[src/rtl/uart_rx.sv]
// -----------------------------------------------------------------------------
// uart_rx
//
// 8N1 UART receiver, LSB first, 460800 baud from a 50 MHz clock. Counterpart of
// the serial audio link transmitter (same frame format and bit period).
//
// The asynchronous line is brought into the clock domain through a two-flop
// synchronizer. A falling edge on an idle line starts a frame. The start bit is
// confirmed at its midpoint, and every later bit is sampled one bit period
// after the previous sample, so all samples stay close to mid-bit. The receiver
// returns to IDLE at the stop-bit midpoint, which lets back-to-back frames
// follow with no idle gap.
//
// Ports:
//   CLOCK_50      in   system clock (50 MHz), single clock domain
//   Reset         in   asynchronous assert, active-high reset
//   Serial_In     in   asynchronous serial line, idle high
//   Output_Data   out  [7:0] last correctly framed byte
//   Data_Valid    out  one-cycle pulse when Output_Data has been updated
//   Framing_Error out  one-cycle pulse when the stop bit is sampled low
//   Busy          out  high whenever the receiver is not in IDLE
// -----------------------------------------------------------------------------
module uart_rx #(
    parameter int CLKS_PER_BIT = 108,
    parameter int HALF_BIT     = 54
) (
    input  logic       CLOCK_50,
    input  logic       Reset,
    input  logic       Serial_In,
    output logic [7:0] Output_Data,
    output logic       Data_Valid,
    output logic       Framing_Error,
    output logic       Busy
);

    // Terminal counts of the 7-bit cycle counter.
    localparam logic [6:0] LAST_TICK = 7'(CLKS_PER_BIT - 1);
    localparam logic [6:0] HALF_TICK = 7'(HALF_BIT - 1);

    typedef enum logic [2:0] {
        ST_IDLE  = 3'd0,
        ST_START = 3'd1,
        ST_DATA  = 3'd2,
        ST_STOP  = 3'd3,
        ST_BREAK = 3'd4
    } state_t;

    state_t      state_q,     state_d;
    logic [6:0]  clk_count_q, clk_count_d;
    logic [2:0]  bit_idx_q,   bit_idx_d;
    logic [7:0]  shift_q,     shift_d;
    logic [7:0]  data_q,      data_d;
    logic        valid_q,     valid_d;
    logic        ferr_q,      ferr_d;

    // Synchronizer flops reset to the idle (high) line level so that reset
    // release never looks like a start edge.
    logic        sync1_q;
    logic        sync2_q;
    logic        rx_sync;

    assign rx_sync = sync2_q;

    always_ff @(posedge CLOCK_50 or posedge Reset) begin
        if (Reset) begin
            sync1_q <= 1'b1;
            sync2_q <= 1'b1;
        end else begin
            sync1_q <= Serial_In;
            sync2_q <= sync1_q;
        end
    end

    always_ff @(posedge CLOCK_50 or posedge Reset) begin
        if (Reset) begin
            state_q     <= ST_IDLE;
            clk_count_q <= 7'd0;
            bit_idx_q   <= 3'd0;
            shift_q     <= 8'h00;
            data_q      <= 8'h00;
            valid_q     <= 1'b0;
            ferr_q      <= 1'b0;
        end else begin
            state_q     <= state_d;
            clk_count_q <= clk_count_d;
            bit_idx_q   <= bit_idx_d;
            shift_q     <= shift_d;
            data_q      <= data_d;
            valid_q     <= valid_d;
            ferr_q      <= ferr_d;
        end
    end

    // Next-state logic. The cycle counter free-runs inside a state and is
    // cleared whenever the state changes or a bit period completes.
    always_comb begin
        state_d     = state_q;
        clk_count_d = clk_count_q + 7'd1;
        bit_idx_d   = bit_idx_q;
        shift_d     = shift_q;
        data_d      = data_q;
        valid_d     = 1'b0;
        ferr_d      = 1'b0;

        case (state_q)
            ST_IDLE: begin
                clk_count_d = 7'd0;
                if (!rx_sync) begin
                    state_d = ST_START;
                end
            end

            ST_START: begin
                // Re-check the line at the start-bit midpoint; a line that is
                // high again was only a glitch.
                if (clk_count_q == HALF_TICK) begin
                    clk_count_d = 7'd0;
                    if (!rx_sync) begin
                        state_d   = ST_DATA;
                        bit_idx_d = 3'd0;
                    end else begin
                        state_d = ST_IDLE;
                    end
                end
            end

            ST_DATA: begin
                if (clk_count_q == LAST_TICK) begin
                    clk_count_d = 7'd0;
                    // LSB arrives first, so shifting right leaves bit 0 in
                    // place after the eighth sample.
                    shift_d     = {rx_sync, shift_q[7:1]};
                    bit_idx_d   = bit_idx_q + 3'd1;
                    if (bit_idx_q == 3'd7) begin
                        state_d = ST_STOP;
                    end
                end
            end

            ST_STOP: begin
                if (clk_count_q == LAST_TICK) begin
                    clk_count_d = 7'd0;
                    if (rx_sync) begin
                        data_d  = shift_q;
                        valid_d = 1'b1;
                        state_d = ST_IDLE;
                    end else begin
                        ferr_d  = 1'b1;
                        state_d = ST_BREAK;
                    end
                end
            end

            ST_BREAK: begin
                // A line held low after a bad stop bit must go high before
                // another start edge can be recognised.
                clk_count_d = 7'd0;
                if (rx_sync) begin
                    state_d = ST_IDLE;
                end
            end

            default: begin
                state_d     = ST_IDLE;
                clk_count_d = 7'd0;
            end
        endcase
    end

    assign Output_Data   = data_q;
    assign Data_Valid    = valid_q;
    assign Framing_Error = ferr_q;
    assign Busy          = (state_q != ST_IDLE);

endmodule

[config.mk]
export PLATFORM = asap7
export DESIGN_NAME = uart_rx
export DESIGN_NICKNAME = d
export VERILOG_FILES = /design/src/rtl/uart_rx.sv
export SDC_FILE = /design/constraint.sdc
export NUM_CORES = 1
export LEC_CHECK = 0
export BUFFER_PORTS_ARGS = -buffer_cell BUFx2_ASAP7_75t_R
export CAP_MARGIN = 0
export CORE_MARGIN = 0.5
export CORE_UTILIZATION = 30
export CORNER = BC
export CTS_CLUSTER_DIAMETER = 40
export DETAILED_ROUTE_END_ITERATION = 7
export HOLD_SLACK_MARGIN = 6.0
export PLACE_DENSITY = 0.5
export SETUP_SLACK_MARGIN = 50.0
export SLEW_MARGIN = 20
export SYNTH_ARGS = -nofsm -noshare
export SYNTH_HDL_FRONTEND = slang
export SYNTH_SLANG_ARGS = --single-unit
export TNS_END_PERCENT = 10
[constraint.sdc]
# times in ps, capacitances in fF
create_clock -name CLOCK_50 -period 476 [get_ports CLOCK_50]
set_input_delay 142.8 -clock CLOCK_50 [delete_from_list [all_inputs] [get_ports CLOCK_50]]
set_output_delay 142.8 -clock CLOCK_50 [all_outputs]
set_load 1 [all_outputs]
[asap7_excerpts/config.mk]
# Excerpt of asap7/config.mk
# The design's config.mk overrides what is set with ?=.
export DONT_USE_CELLS          = *x1p*_ASAP7* *xp*_ASAP7*
export DONT_USE_CELLS          += SDF* ICG*
export IO_PLACER_H             ?= M4
export IO_PLACER_V             ?= M5
export PLACE_DENSITY ?= 0.60
export MIN_ROUTING_LAYER       ?= M2
export MIN_CLK_ROUTING_LAYER   ?= M4
export MAX_ROUTING_LAYER       ?= M7
[asap7_excerpts/tech.lef]
# Excerpt of asap7/lef/asap7_tech_1x_201209.lef
LAYER M1
  TYPE ROUTING ;
  DIRECTION VERTICAL ;
  PITCH 0.036 ;
  WIDTH 0.018 ;
END M1
LAYER M2
  TYPE ROUTING ;
  DIRECTION HORIZONTAL ;
  WIDTH 0.018 ;
  PITCH 0.045 0.036 ;
END M2
LAYER M3
  TYPE ROUTING ;
  DIRECTION VERTICAL ;
  PITCH 0.036 ;
  WIDTH 0.018 ;
END M3
LAYER M4
  TYPE ROUTING ;
  DIRECTION HORIZONTAL ;
  PITCH 0.048 ;
  WIDTH 0.024 ;
END M4
LAYER M5
  TYPE ROUTING ;
  DIRECTION VERTICAL ;
  PITCH 0.048 ;
  WIDTH 0.024 ;
END M5
LAYER M6
  TYPE ROUTING ;
  DIRECTION HORIZONTAL ;
  PITCH 0.064 ;
  WIDTH 0.032 ;
END M6
LAYER M7
  TYPE ROUTING ;
  DIRECTION VERTICAL ;
  PITCH 0.064 ;
  WIDTH 0.032 ;
  TYPE ROUTING ;
  DIRECTION VERTICAL ;
END M7
# Excerpt of asap7/lef/asap7sc7p5t_28_R_1x_220121a.lef
SITE asap7sc7p5t
  CLASS CORE ;
  SIZE 0.054 BY 0.270 ;
END asap7sc7p5t
[asap7_excerpts/setRC.tcl]
# Excerpt of asap7/setRC.tcl
# Resistance in kohm and capacitance in fF, per um of wire. Final timing uses extracted values instead.
set_layer_rc -layer M2 -resistance 4.62311E-02 -capacitance 1.84542E-01
set_layer_rc -layer M3 -resistance 3.63251E-02 -capacitance 1.53955E-01
set_layer_rc -layer M4 -resistance 2.03083E-02 -capacitance 1.89434E-01
set_layer_rc -layer M5 -resistance 1.93005E-02 -capacitance 1.71593E-01
set_layer_rc -layer M6 -resistance 1.18619E-02 -capacitance 1.76146E-01
set_layer_rc -layer M7 -resistance 1.25311E-02 -capacitance 1.47030E-01
set_wire_rc -signal -resistance 3.23151E-02 -capacitance 1.73323E-01
set_wire_rc -clock -resistance 5.13971E-02 -capacitance 1.44549E-01
[asap7_excerpts/cells.lib]
/* Excerpt of the cell library that the flow read, with its values unchanged. Cells: for some kinds
   of gate, the type with the most total area after synthesis of run 1. Some cells of the worst
   setup path after layout of run 1 are included. Some of that path's arcs have their delay table,
   in full. Further tables are examples, with their first few index points only. All files have the
   units and conditions of the first. Other cells, attributes and tables are omitted. */
/* asap7/lib/NLDM/asap7sc7p5t_AO_RVT_FF_nldm_211120.lib.gz */
library (asap7sc7p5t_AO_RVT_FF_nldm_211120) {
  delay_model : table_lookup;
  capacitive_load_unit (1,ff);
  leakage_power_unit : "1pW";
  time_unit : "1ps";
  voltage_unit : "1V";
  nom_temperature : 0;
  nom_voltage : 0.77;
  operating_conditions (PVT_0P77V_0C) {
    process : 1;
    temperature : 0;
    voltage : 0.77;
  }
  cell (AOI21x1_ASAP7_75t_R) {
    area : 0.11664;
    leakage_power () {
      value : 80.7926;
    }
    pin (Y) {
      direction : output;
      function : "(!A1 * !B) + (!A2 * !B)";
    }
    pin (A1) {
      direction : input;
      capacitance : 1.23979;
      rise_capacitance : 1.22328;
      fall_capacitance : 1.23979;
    }
    pin (A2) {
      direction : input;
      capacitance : 1.08977;
      rise_capacitance : 1.08884;
      fall_capacitance : 1.08977;
    }
    pin (B) {
      direction : input;
      capacitance : 1.24162;
      rise_capacitance : 1.24162;
      fall_capacitance : 1.23913;
    }
  }
}
/* asap7/lib/NLDM/asap7sc7p5t_INVBUF_RVT_FF_nldm_220122.lib.gz */
library (asap7sc7p5t_INVBUF_RVT_FF_nldm_211120) {
  lu_table_template (delay_template_7x7_x1) {
    variable_1 : input_net_transition;
    variable_2 : total_output_net_capacitance;
  }
  cell (BUFx2_ASAP7_75t_R) {
    area : 0.0729;
    pin (Y) {
      direction : output;
      function : "A";
      timing () {
        related_pin : "A";
        timing_sense : positive_unate;
        timing_type : combinational;
        cell_fall (delay_template_7x7_x1) {
          index_1 ("5, 10, 20, 40, 80, 160, 320");
          index_2 ("1.44, 2.88, 5.76, 11.52, 23.04, 46.08, 92.16");
          values ( \
            "13.3951, 15.6055, 19.421, 26.363, 39.8217, 66.6058, 120.096", \
            "15.033, 17.2451, 21.0313, 27.9712, 41.4448, 68.2199, 121.71", \
            "18.1586, 20.3794, 24.1683, 31.066, 44.5322, 71.325, 124.821", \
            "22.9131, 25.2633, 29.1814, 36.1697, 49.6531, 76.4239, 129.922", \
            "29.5341, 32.0679, 36.0939, 43.2757, 56.7233, 83.4518, 136.725", \
            "38.7051, 41.5085, 45.8997, 53.2235, 66.7106, 93.3994, 146.873", \
            "51.8613, 55.0698, 59.9474, 67.7138, 81.4166, 108.192, 161.789" \
          );
        }
      }
    }
    pin (A) {
      direction : input;
      capacitance : 0.577042;
      rise_capacitance : 0.577042;
      fall_capacitance : 0.576706;
    }
  }
  cell (INVx1_ASAP7_75t_R) {
    area : 0.04374;
    pin (Y) {
      direction : output;
      function : "!A";
      timing () {
        related_pin : "A";
        timing_sense : negative_unate;
        timing_type : combinational;
        cell_fall (delay_template_7x7_x1) {
          index_1 ("5, 10, 20, 40, 80, 160, 320");
          index_2 ("0.72, 1.44, 2.88, 5.76, 11.52, 23.04, 46.08");
          values ( \
            "4.69356, 6.37879, 9.72935, 16.3992, 29.7051, 56.2699, 109.458", \
            "5.91043, 7.93671, 11.3697, 17.9746, 31.2557, 57.8164, 110.967", \
            "7.4414, 10.1602, 14.3589, 21.2492, 34.4354, 61.0358, 114.182", \
            "9.35102, 13.0167, 18.6943, 27.2499, 40.9069, 67.4718, 120.526", \
            "11.6061, 16.525, 24.021, 35.6269, 53.035, 80.1167, 133.667", \
            "14.0438, 20.6049, 30.6629, 45.8437, 69.4384, 104.651, 159.314", \
            "15.9662, 24.7547, 38.2493, 58.9832, 90.5531, 137.12, 207.424" \
          );
        }
      }
    }
    pin (A) {
      direction : input;
      capacitance : 0.683716;
      rise_capacitance : 0.683678;
      fall_capacitance : 0.683716;
    }
  }
}
/* asap7/lib/NLDM/asap7sc7p5t_OA_RVT_FF_nldm_211120.lib.gz */
library (asap7sc7p5t_OA_RVT_FF_nldm_211120) {
  cell (OA21x2_ASAP7_75t_R) {
    area : 0.10206;
    leakage_power () {
      value : 118.393;
    }
    pin (Y) {
      direction : output;
      function : "(A1 * B) + (A2 * B)";
    }
    pin (A1) {
      direction : input;
      capacitance : 0.618357;
      rise_capacitance : 0.61012;
      fall_capacitance : 0.618357;
    }
    pin (A2) {
      direction : input;
      capacitance : 0.64849;
      rise_capacitance : 0.64849;
      fall_capacitance : 0.648421;
    }
    pin (B) {
      direction : input;
      capacitance : 0.636321;
      rise_capacitance : 0.636321;
      fall_capacitance : 0.629252;
    }
  }
}
/* asap7/lib/NLDM/asap7sc7p5t_SIMPLE_RVT_FF_nldm_211120.lib.gz */
library (asap7sc7p5t_SIMPLE_RVT_FF_nldm_250407) {
  power_lut_template (power_template_7x7) {
    variable_1 : input_transition_time;
    variable_2 : total_output_net_capacitance;
  }
  cell (AND3x1_ASAP7_75t_R) {
    area : 0.08748;
    cell_leakage_power : 64.4823;
    leakage_power () {
      value : 64.4823;
    }
    pin (Y) {
      direction : output;
      function : "(A * B * C)";
      internal_power () {
        related_pin : "C";
        rise_power (power_template_7x7) {
          index_1 ("5, 10");
          index_2 ("0.72, 1.44");
          values ( \
            "0.362125, 0.371959", \
            "0.351447, 0.361175" \
          );
        }
      }
    }
    pin (A) {
      direction : input;
      capacitance : 0.653322;
      rise_capacitance : 0.652422;
      fall_capacitance : 0.653322;
    }
    pin (B) {
      direction : input;
      capacitance : 0.612447;
      rise_capacitance : 0.612447;
      fall_capacitance : 0.601276;
    }
    pin (C) {
      direction : input;
      capacitance : 0.645417;
      rise_capacitance : 0.645417;
      fall_capacitance : 0.633478;
    }
  }
  cell (NAND2x1_ASAP7_75t_R) {
    area : 0.08748;
    cell_leakage_power : 73.0228;
    leakage_power () {
      value : 73.0228;
    }
    pin (Y) {
      direction : output;
      function : "(!A) + (!B)";
    }
    pin (A) {
      direction : input;
      capacitance : 1.07898;
      rise_capacitance : 1.07898;
      fall_capacitance : 1.04531;
    }
    pin (B) {
      direction : input;
      capacitance : 1.08055;
      rise_capacitance : 1.07894;
      fall_capacitance : 1.08055;
    }
  }
}
/* asap7/lib/NLDM/asap7sc7p5t_SEQ_RVT_FF_nldm_220123.lib */
library (asap7sc7p5t_SEQ_RVT_FF_nldm_220123) {
  lu_table_template (delay_template_7x7) {
    variable_1 : input_net_transition;
    variable_2 : total_output_net_capacitance;
  }
  power_lut_template (passive_power_template_7x1) {
    variable_1 : input_transition_time;
  }
  cell (DFFASRHQNx1_ASAP7_75t_R) {
    area : 0.37908;
    leakage_power () {
      value : 190.671;
    }
    pin (QN) {
      direction : output;
      function : "IQN";
      timing () {
        related_pin : "CLK";
        timing_sense : non_unate;
        timing_type : rising_edge;
        cell_rise (delay_template_7x7) {
          index_1 ("5, 10, 20, 40, 80, 160, 320");
          index_2 ("0.72, 1.44, 2.88, 5.76, 11.52, 23.04, 46.08");
          values ( \
            "36.9439, 40.4758, 46.3054, 55.9834, 72.4464, 103.23, 163.707", \
            "38.459, 42.001, 47.8334, 57.5094, 74.0094, 104.727, 165.441", \
            "41.1668, 44.7092, 50.5411, 60.2201, 76.7139, 107.432, 168.159", \
            "45.1073, 48.6359, 54.4694, 64.1477, 80.6348, 111.372, 172.001", \
            "50.24, 53.786, 59.6159, 69.2883, 85.7843, 116.456, 177.253", \
            "56.9003, 60.432, 66.263, 75.9417, 92.3965, 123.158, 183.723", \
            "64.9872, 68.507, 74.3301, 83.9773, 100.474, 131.281, 191.669" \
          );
        }
      }
    }
    pin (CLK) {
      direction : input;
      capacitance : 0.503152;
      rise_capacitance : 0.503152;
      fall_capacitance : 0.502958;
      internal_power () {
        when : "(!D * !RESETN * !SETN * !QN)";
        rise_power (passive_power_template_7x1) {
          index_1 ("5, 10");
          values ( \
            "0.3345, 0.32966" \
          );
        }
      }
    }
    pin (D) {
      direction : input;
      capacitance : 0.623429;
      rise_capacitance : 0.623429;
      fall_capacitance : 0.620511;
    }
    pin (RESETN) {
      direction : input;
      capacitance : 0.802909;
      rise_capacitance : 0.802909;
      fall_capacitance : 0.800303;
    }
    pin (SETN) {
      direction : input;
      capacitance : 1.16446;
      rise_capacitance : 1.16211;
      fall_capacitance : 1.16446;
    }
    ff (IQN,IQNN) {
      clear : "!SETN";
      clocked_on : "CLK";
      next_state : "!D";
      preset : "!RESETN";
    }
  }
}
**After elaboration in Yosys (flattened, before gate mapping)**

Cells that the tools add are included.

- Register bits: 33
- Bits of input ports: 3
- Output and inout bits: 11

- Add/sub/neg operators: 2
- Equal/unequal tests: 14
- Muxes and demuxes: 22
- Reductions and logical operators: 8

Operators by type and width:

| cell | count |
|---|---|
| 3-bit 2-to-1 mux | 10 |
| 3-bit case mux with 5 select lines | 1 |
| 7-bit 2-to-1 mux | 2 |
| 2-bit != test (second input constant) | 7 |
| 7-bit case mux with 2 select lines | 1 |
| 7-bit by 1-bit adder with 7-bit output (second input constant) | 1 |
| 7-bit by 6-bit equality test with 1-bit output (second input constant) | 1 |
| 7-bit equality test (second input constant) | 1 |
| 3-bit by 2-bit equality test with 1-bit output (second input constant) | 2 |
| 3-bit equality test (second input constant) | 2 |
| 1-bit 2-to-1 mux | 6 |
| 3-bit case mux with 2 select lines | 1 |
| 6-bit AND reduction | 1 |
| 4-bit AND reduction | 1 |
| 3-bit by 1-bit adder with 3-bit output (second input constant) | 1 |
| 3-bit by 1-bit equality test with 1-bit output (second input constant) | 1 |
| 3-bit zero test | 1 |
| 3-bit AND reduction | 1 |
| 3-bit nonzero test | 1 |
| 2-bit 2-to-1 mux | 1 |
| 2-bit AND reduction | 1 |
| 2-bit nonzero test | 1 |
| 2-bit OR reduction | 1 |

**Depth between registers and ports, before layout**

Gate-level depths: netlist of run 1.

- Depth after elaboration: 4
- Depth in mapped cells: 7
- Mapped depth without buffers: 5

**Worst setup path after synthesis of run 1**

OpenSTA, ideal clock, no wires.

- Path kind: register to output
- Start: reg state_q[2]
- End: out Busy
- Arrival: 79.6 ps
- Path slack: 253.6 ps
- Cell stages (with the launch flop): 4
- Path through: DFFASRHQNx1 BUFx3 AND3x1 INVx1

- Cells in the longest elaborated chain, start to end: 1

RTL lines:

| element | RTL line | source |
|---|---|---|
| from (decl) | 48 | `state_t state_q, state_d;` |
| from (signal assigned) | 84 | `state_q <= state_d;` |
| 3-bit nonzero test | 173 | `assign Busy = (state_q != ST_IDLE);` |
| to (decl) | 33 | `output logic Busy` |

Every way passes these cells.

**Worst setup path in the final report of run 1**

Same ends and word-level chain as after synthesis.

**Cells and area after synthesis of run 1, for the excerpt's cell types**

Instances and area:

| cell type | count | total area (µm²) |
|---|---|---|
| DFFASRHQNx1 | 33 | 12.510 |
| AND3x1 | 19 | 1.662 |
| OA21x2 | 14 | 1.429 |
| NAND2x1 | 13 | 1.137 |
| AOI21x1 | 9 | 1.050 |
| INVx1 | 23 | 1.006 |
| BUFx2 | 2 | 0.146 |
| other types (21) | 46 | 4.972 |
| total | 159 | 23.911 |

**Worst setup path after layout of run 1, arc by arc**

Loads are pin plus wire capacitance. Wire resistance can move a delay away from a plain table lookup.

- Path kind: register to output
- Clock arrival at the launching flip-flop: 36.8 ps

Arc by arc:

| cell type | timing arc | edges | input wire delay (ps) | slew at the input (ps) | fanout | output load (fF) | cell delay (ps) | arrival at the output (ps) |
|---|---|---|---|---|---|---|---|---|
| DFFASRHQNx1 | CLK to QN | rise to rise | 0.0 | 21.9 | 10 | 7.16 | 64.3 | 101.0 |
| AND3x1 | A to Y | rise to rise | 0.5 | 53.4 | 1 | 0.72 | 24.9 | 126.4 |
| INVx1 | A to Y | rise to fall | 0.0 | 9.8 | 1 | 0.59 | 5.5 | 131.9 |
| BUFx2 | A to Y | fall to fall | 0.0 | 5.8 | 1 | 1.08 | 13.1 | 145.0 |

- Arrival: 145.1 ps
- Required time: 333.2 ps
- Path slack: 188.1 ps

==> results.sh, run 1 <==
export IMPL_status="finished clean"
export IMPL_synth_comb_area_leader="simple AND/OR/NAND/NOR gates"
export IMPL_n_antenna_cell=0
export IMPL_synth_area_leader_cell="DFFASRHQNx1"
export IMPL_dp_hpwl_um=254
export IMPL_drt_first_pass_iters=2
export IMPL_max_slew_margin_pct=64.2
export IMPL_area_growth_pct=18.7
export IMPL_fin_crit_sh_pct=60.5
export IMPL_ff_latch_area_um2=12.5
export IMPL_endpoint_kind="output pin"
export IMPL_grt_pass1_wl_um=613
export IMPL_netlist_area_um2=23.9
export IMPL_clkTransAtPathRegs_ps=24
export IMPL_synthArstFlopShare_pct=100
export IMPL_cts_setup_buffers=0
export IMPL_synth_seq_area_share_pct=52.3
export IMPL_p_per_area_nw_per_um2=4630
export IMPL_core_um2=76.5
export IMPL_drc=0
export IMPL_cts_max_path_buffers=2
export IMPL_synthTopCellsByArea="DFFASRHQNx1 52%, AND3x1 7.0%, OA21x2 6.0%"
export IMPL_drive_gt1_share_pct=26.2
export IMPL_wirelength_um=363
export IMPL_final_area_um2=28.4
export IMPL_fmax_mhz=3470
export IMPL_ys_types=28
export IMPL_gr_usage_all_layers_pct=4.95
export IMPL_critPathMaxStageDelay_ps=64
export IMPL_die_x_um=9.93
export IMPL_fin_crit_ps=288
export IMPL_max_cap_violations=0
export IMPL_clock_sinks=33
export IMPL_htreeDepth=2
export IMPL_holdWs_ps=28.3
export IMPL_synth_xor_area_share_pct=2.01
export IMPL_synth_simple_area_share_pct=22.4
export IMPL_ios=14
export IMPL_post_cts_resized=0
export IMPL_placed_cell_area_um2=27.7
export IMPL_root_buffer="BUFx2"
export IMPL_hold_buffers=0
export IMPL_start_util_pct=31.2
export IMPL_cts_tree="done"
export IMPL_routabilityCongestion=0.546
export IMPL_netlist_area_leader_share_pct=52.3
export IMPL_clk_latency_ps=37
export IMPL_finalSetupViolCount=0
export IMPL_antenna_left=0
export IMPL_path_cells="AND3x1 -> INVx1 -> BUFx2"
export IMPL_p_leak_uw=0.0135
export IMPL_cp_required_ps=333
export IMPL_fin_skew_ps=2.79
export IMPL_worstMarginPinSlew_ps=115
export IMPL_fill_cells=394
export IMPL_drtIter0Drc=38
export IMPL_hold_viol=0
export IMPL_multi_input_area_um2=9.86
export IMPL_io_buffers=13
export IMPL_synth_most_common_cell="DFFASRHQNx1"
export IMPL_cp_slowest_cell="DFFASRHQNx1"
export IMPL_rows=32
export IMPL_routedWlPerCell_um=1.34
export IMPL_die_y_um=9.93
export IMPL_max_vdd_ir_drop_v=0.00124
export IMPL_hold_path_class="reg2reg"
export IMPL_layout_nets=209
export IMPL_crit_type="reg2out"
export IMPL_fin_total_pwr_uw=131
export IMPL_avgSynthCellArea_um2=0.150
export IMPL_numCtsBuffers=5
export IMPL_cp_arrival_ps=145
export IMPL_fin_tns_setup_ps=0
export IMPL_dieArea_um2=98.5
export IMPL_crit_fanout=10
export IMPL_synth_ff_type="DFFASRHQNx1"
export IMPL_synth_compound_gate_area_share_pct=16.8
export IMPL_cp_start_kind="register"
export IMPL_ys_warnings_count=1
export IMPL_grt_setup_unrepaired="false"
export IMPL_vias=1506
export IMPL_grt_start_max_net_pins=19
export IMPL_slew_viol_final=0
export IMPL_grt_pass1_vias=1362
export IMPL_yosys_top_cells_count="33 x DFFASRHQNx1, 23 x INVx1, 19 x AND3x1"
export IMPL_syn_instance_count=159
export IMPL_synth_seq_cells=33
export IMPL_synthAdderAreaFrac_pct=0
export IMPL_viasPerCell=5.58
export IMPL_gr_total_overflow=0
## routing by layer
| layer | routed length (um) | GRT usage (%) | vias to the layer above |
|---|---|---|---|
| M5 | 10 | 1.98 | 0 |
| M6 | 0 | 0 | 0 |
| M1 | - | - | 584 |
| M4 | 20 | 1.82 | 10 |
| M7 | 0 | 0 | - |
| M2 | 171 | 12.7 | 865 |
| M3 | 161 | 8.11 | 47 |
## flip-flops by register name, summed over array words and instances (netlist names)
name,count
Output_Data,8
bit_idx_q,3
state_q,3
Framing_Error,1
shift_q,8
clk_count_q,7
rx_sync,1
sync1_q,1
Data_Valid,1
## placed cells by master, fill, tap and decap left out
master / instances
INVx3: 1
XOR2x2: 3
OA211x2: 1
INVx1: 23
NOR2x1: 3
OA21x2: 14
AND5x1: 1
AOI21x1: 9
OR3x1: 7
OA31x2: 2
OR3x2: 1
NOR3x1: 1
NAND2x2: 1
BUFx12: 1
AO221x2: 1
BUFx2: 18
DFFASRHQNx1: 33
AND3x2: 1
AND2x4: 1
OR2x2: 2
AND2x2: 6
OAI21x1: 1
BUFx3: 1
AND3x1: 19
NAND2x1: 13
OR5x1: 1
AO21x1: 6
OR4x1: 1
TIEHIx1: 33
AOI211x1: 1
## critical path: cells and delay by family (launching register included)
family | cells | cell delay [ps]
flip-flops | 1 | 64
buffers and inverters | 2 | 19
AND/OR/NAND/NOR | 1 | 25
## final timing paths
kind	startpoint	to	slack (ps)	cells after the start
max in group asynchronous	Reset	sync1_q$_DFF_PP1_	278	3
worst min register to register	sync1_q$_DFF_PP1_	rx_sync$_DFF_PP1_	28	1
worst max-delay path	state_q[2]$_DFFE_PP0P_	Busy	188	3
min in group asynchronous	Reset	Output_Data[6]$_DFFE_PP0P_	122	2
worst max register to register	clk_count_q[0]$_DFF_PP0_	Output_Data[6]$_DFFE_PP0P_	231	4
worst min-delay path	sync1_q$_DFF_PP1_	rx_sync$_DFF_PP1_	28	1
## kinds of logic after synthesis
group	after synthesis
and+or+nand+nor	58
AOI/OAI and AO/OA	35
DFF	33
xor gates and xnor gates	3
buffers and inverters	29
other	1
## per-stage QoR
stage | instances | util (%) | setup WS (ps)
4_1_cts | 270 | 37.1 | 186
3_3_place_gp | 263 | 36.2 | 232
5_1_grt | 270 | 37.1 | 182
3_5_place_dp | 263 | 36.2 | 231
6_report | 270 | 37.1 | 188
2_1_floorplan | 191 | - | 242
## layout make-up
cell class,count,area share (%)
Tap cell,64,6.57
Inverter,23,3.54
Clock inverter,1,0.257
Timing Repair Buffer,14,3.65
Sequential cell,33,44.1
Multi-Input combinational cell,96,34.7
Clock buffer,6,2.11
Tie cell,33,5.08
## report_power, final
| part | total (uW) | internal [uW] | switching [uW] |
|---|---|---|---|
| Sequential | 61.2 | 60.8 | 0.378 |
| Combinational | 5.75 | 0.878 | 4.87 |
| Clock | 64.5 | 29.4 | 35.1 |
| Total | 131 | 91.1 | 40.3 |
Power figures use the tool's default switching activity.
==> run 2: changes to the inputs <==
PLACE_DENSITY = 0.51   (was 0.5)
clock period = 240 ps   (was 476 ps; I/O delays follow)
==> results.sh, run 2 (synthesis gave the netlist of run 1 again) <==
export IMPL_status="finished clean"
export IMPL_endpoint_kind="register"
export IMPL_max_cap_violations=0
export IMPL_crit_fanout=15
export IMPL_drtIter0Drc=10
export IMPL_vias=1562
export IMPL_dp_hpwl_um=258
export IMPL_drc=0
export IMPL_cp_start_kind="register"
export IMPL_die_y_um=9.93
export IMPL_die_x_um=9.93
export IMPL_crit_type="reg2reg"
export IMPL_grt_setup_unrepaired="true"
export IMPL_grt_pass1_wl_um=642
export IMPL_cts_tree="done"
export IMPL_grt_start_max_net_pins=34
export IMPL_antenna_left=0
export IMPL_worstMarginPinSlew_ps=51.1
export IMPL_layout_nets=225
export IMPL_start_util_pct=31.2
export IMPL_hold_viol=0
export IMPL_cp_arrival_ps=226
export IMPL_numCtsBuffers=5
export IMPL_n_antenna_cell=0
export IMPL_routabilityCongestion=0.510
export IMPL_fin_tns_setup_ps=0
export IMPL_dieArea_um2=98.5
export IMPL_fin_skew_ps=3.39
export IMPL_routedWlPerCell_um=1.34
export IMPL_rows=32
export IMPL_path_cells="BUFx3 -> INVx1 -> AND3x2 -> AND2x4 -> OR3x1 -> AO221x2"
export IMPL_drt_first_pass_iters=3
export IMPL_clock_sinks=33
export IMPL_io_buffers=13
export IMPL_cp_required_ps=269
export IMPL_grt_pass1_vias=1412
export IMPL_hold_path_class="in2reg"
export IMPL_cts_max_path_buffers=2
export IMPL_placed_cell_area_um2=27.9
export IMPL_final_area_um2=29.8
export IMPL_core_um2=76.5
export IMPL_ios=14
export IMPL_fin_crit_ps=197
export IMPL_gr_total_overflow=0
export IMPL_gr_usage_all_layers_pct=5.15
export IMPL_max_vdd_ir_drop_v=0.00249
export IMPL_hold_buffers=0
export IMPL_fmax_mhz=5080
export IMPL_clkTransAtPathRegs_ps=27
export IMPL_root_buffer="BUFx2"
export IMPL_finalSetupViolCount=0
export IMPL_fill_cells=437
export IMPL_wirelength_um=384
export IMPL_max_slew_margin_pct=84.0
export IMPL_wl_m4_um=18
export IMPL_critPathMaxStageDelay_ps=46
export IMPL_viasPerCell=5.44
export IMPL_p_per_area_nw_per_um2=8500
export IMPL_clk_latency_ps=39
export IMPL_m2_length_um=174
export IMPL_drive_gt1_share_pct=31.8
export IMPL_slew_viol_final=0
export IMPL_htreeDepth=2
export IMPL_area_growth_pct=24.8
export IMPL_fin_crit_sh_pct=82.0
export IMPL_cp_slowest_cell="DFFASRHQNx1"
export IMPL_p_leak_uw=0.0157
export IMPL_wl_m3_um=179
export IMPL_fin_total_pwr_uw=254
export IMPL_final_cell_mix="33 x DFFASRHQNx1, 33 x TIEHIx1, 23 x INVx1, 19 x AND3x1, 17 x BUFx2"
## run 2: timing repair
item	CTS	global route
endpoints found under the setup margin	17	21
setup buffers	10	4
hold endpoints to repair	0	0
pin swaps	1	1
resized for setup	1	1
cloned	0	0
## run 2: report_power, final
group / switching [uW] / internal (uW)
registers: 0.683 / 121
logic: 9.77 / 2.09
clock network: 83.6 / 37.0
## run 2: per-layer routing
layer | up-vias | part of all wire [%] | track usage, %
M1 | 617 | - | -
M7 | - | 0 | 0
M2 | 886 | 45 | 12.8
M5 | 0 | 2.6 | 2.02
M4 | 11 | 4.7 | 1.61
M3 | 48 | 47 | 8.97
M6 | 0 | 0 | 0
## run 2: worst paths after layout
kind,end,slack (ps),start,depth (start not counted)
max in group asynchronous,rx_sync$_DFF_PP1_,164,Reset,3
worst min register to register,rx_sync$_DFF_PP1_,30,sync1_q$_DFF_PP1_,1
min in group asynchronous,Output_Data[6]$_DFFE_PP0P_,47,Reset,3
worst max register to register,bit_idx_q[1]$_DFFE_PP0P_,43,state_q[1]$_DFFE_PP0P_,6
worst min-delay path,sync1_q$_DFF_PP1_,29,Serial_In,1
worst max-delay path,bit_idx_q[1]$_DFFE_PP0P_,43,state_q[1]$_DFFE_PP0P_,6
## run 2: critical path: cells and delay by family (launching register included)
| family | cells | cell delay (ps) |
|---|---|---|
| simple gates | 3 | 84 |
| compound gates | 1 | 24 |
| buf+inv | 2 | 30 |
| flops | 1 | 46 |
## run 2: layout make-up
cell class              instances  area (um2)  share of cell area, %
clock buffers                   5       0.365                   1.22
repair buffers                 30        2.54                   8.50
flip-flops and latches         33        12.5                   41.9
clock inverters                 3       0.262                  0.879
well taps                      64        1.87                   6.25
inverters                      23        1.01                   3.37
multi-input cells              96        9.86                   33.0
tie cells                      33        1.44                   4.84
## run 2: metrics by stage
step                      util, %  setup slack, ps  hold WS [ps]  cells
after detailed placement     36.5             42.8          31.3    265
after floorplan                 -             55.1          30.8    191
final                        39.0             43.1          28.7    287
after global placement       36.5             44.1          30.9    265
after global routing         39.0             38.1          26.4    287
after CTS                    38.5             43.3          28.1    283
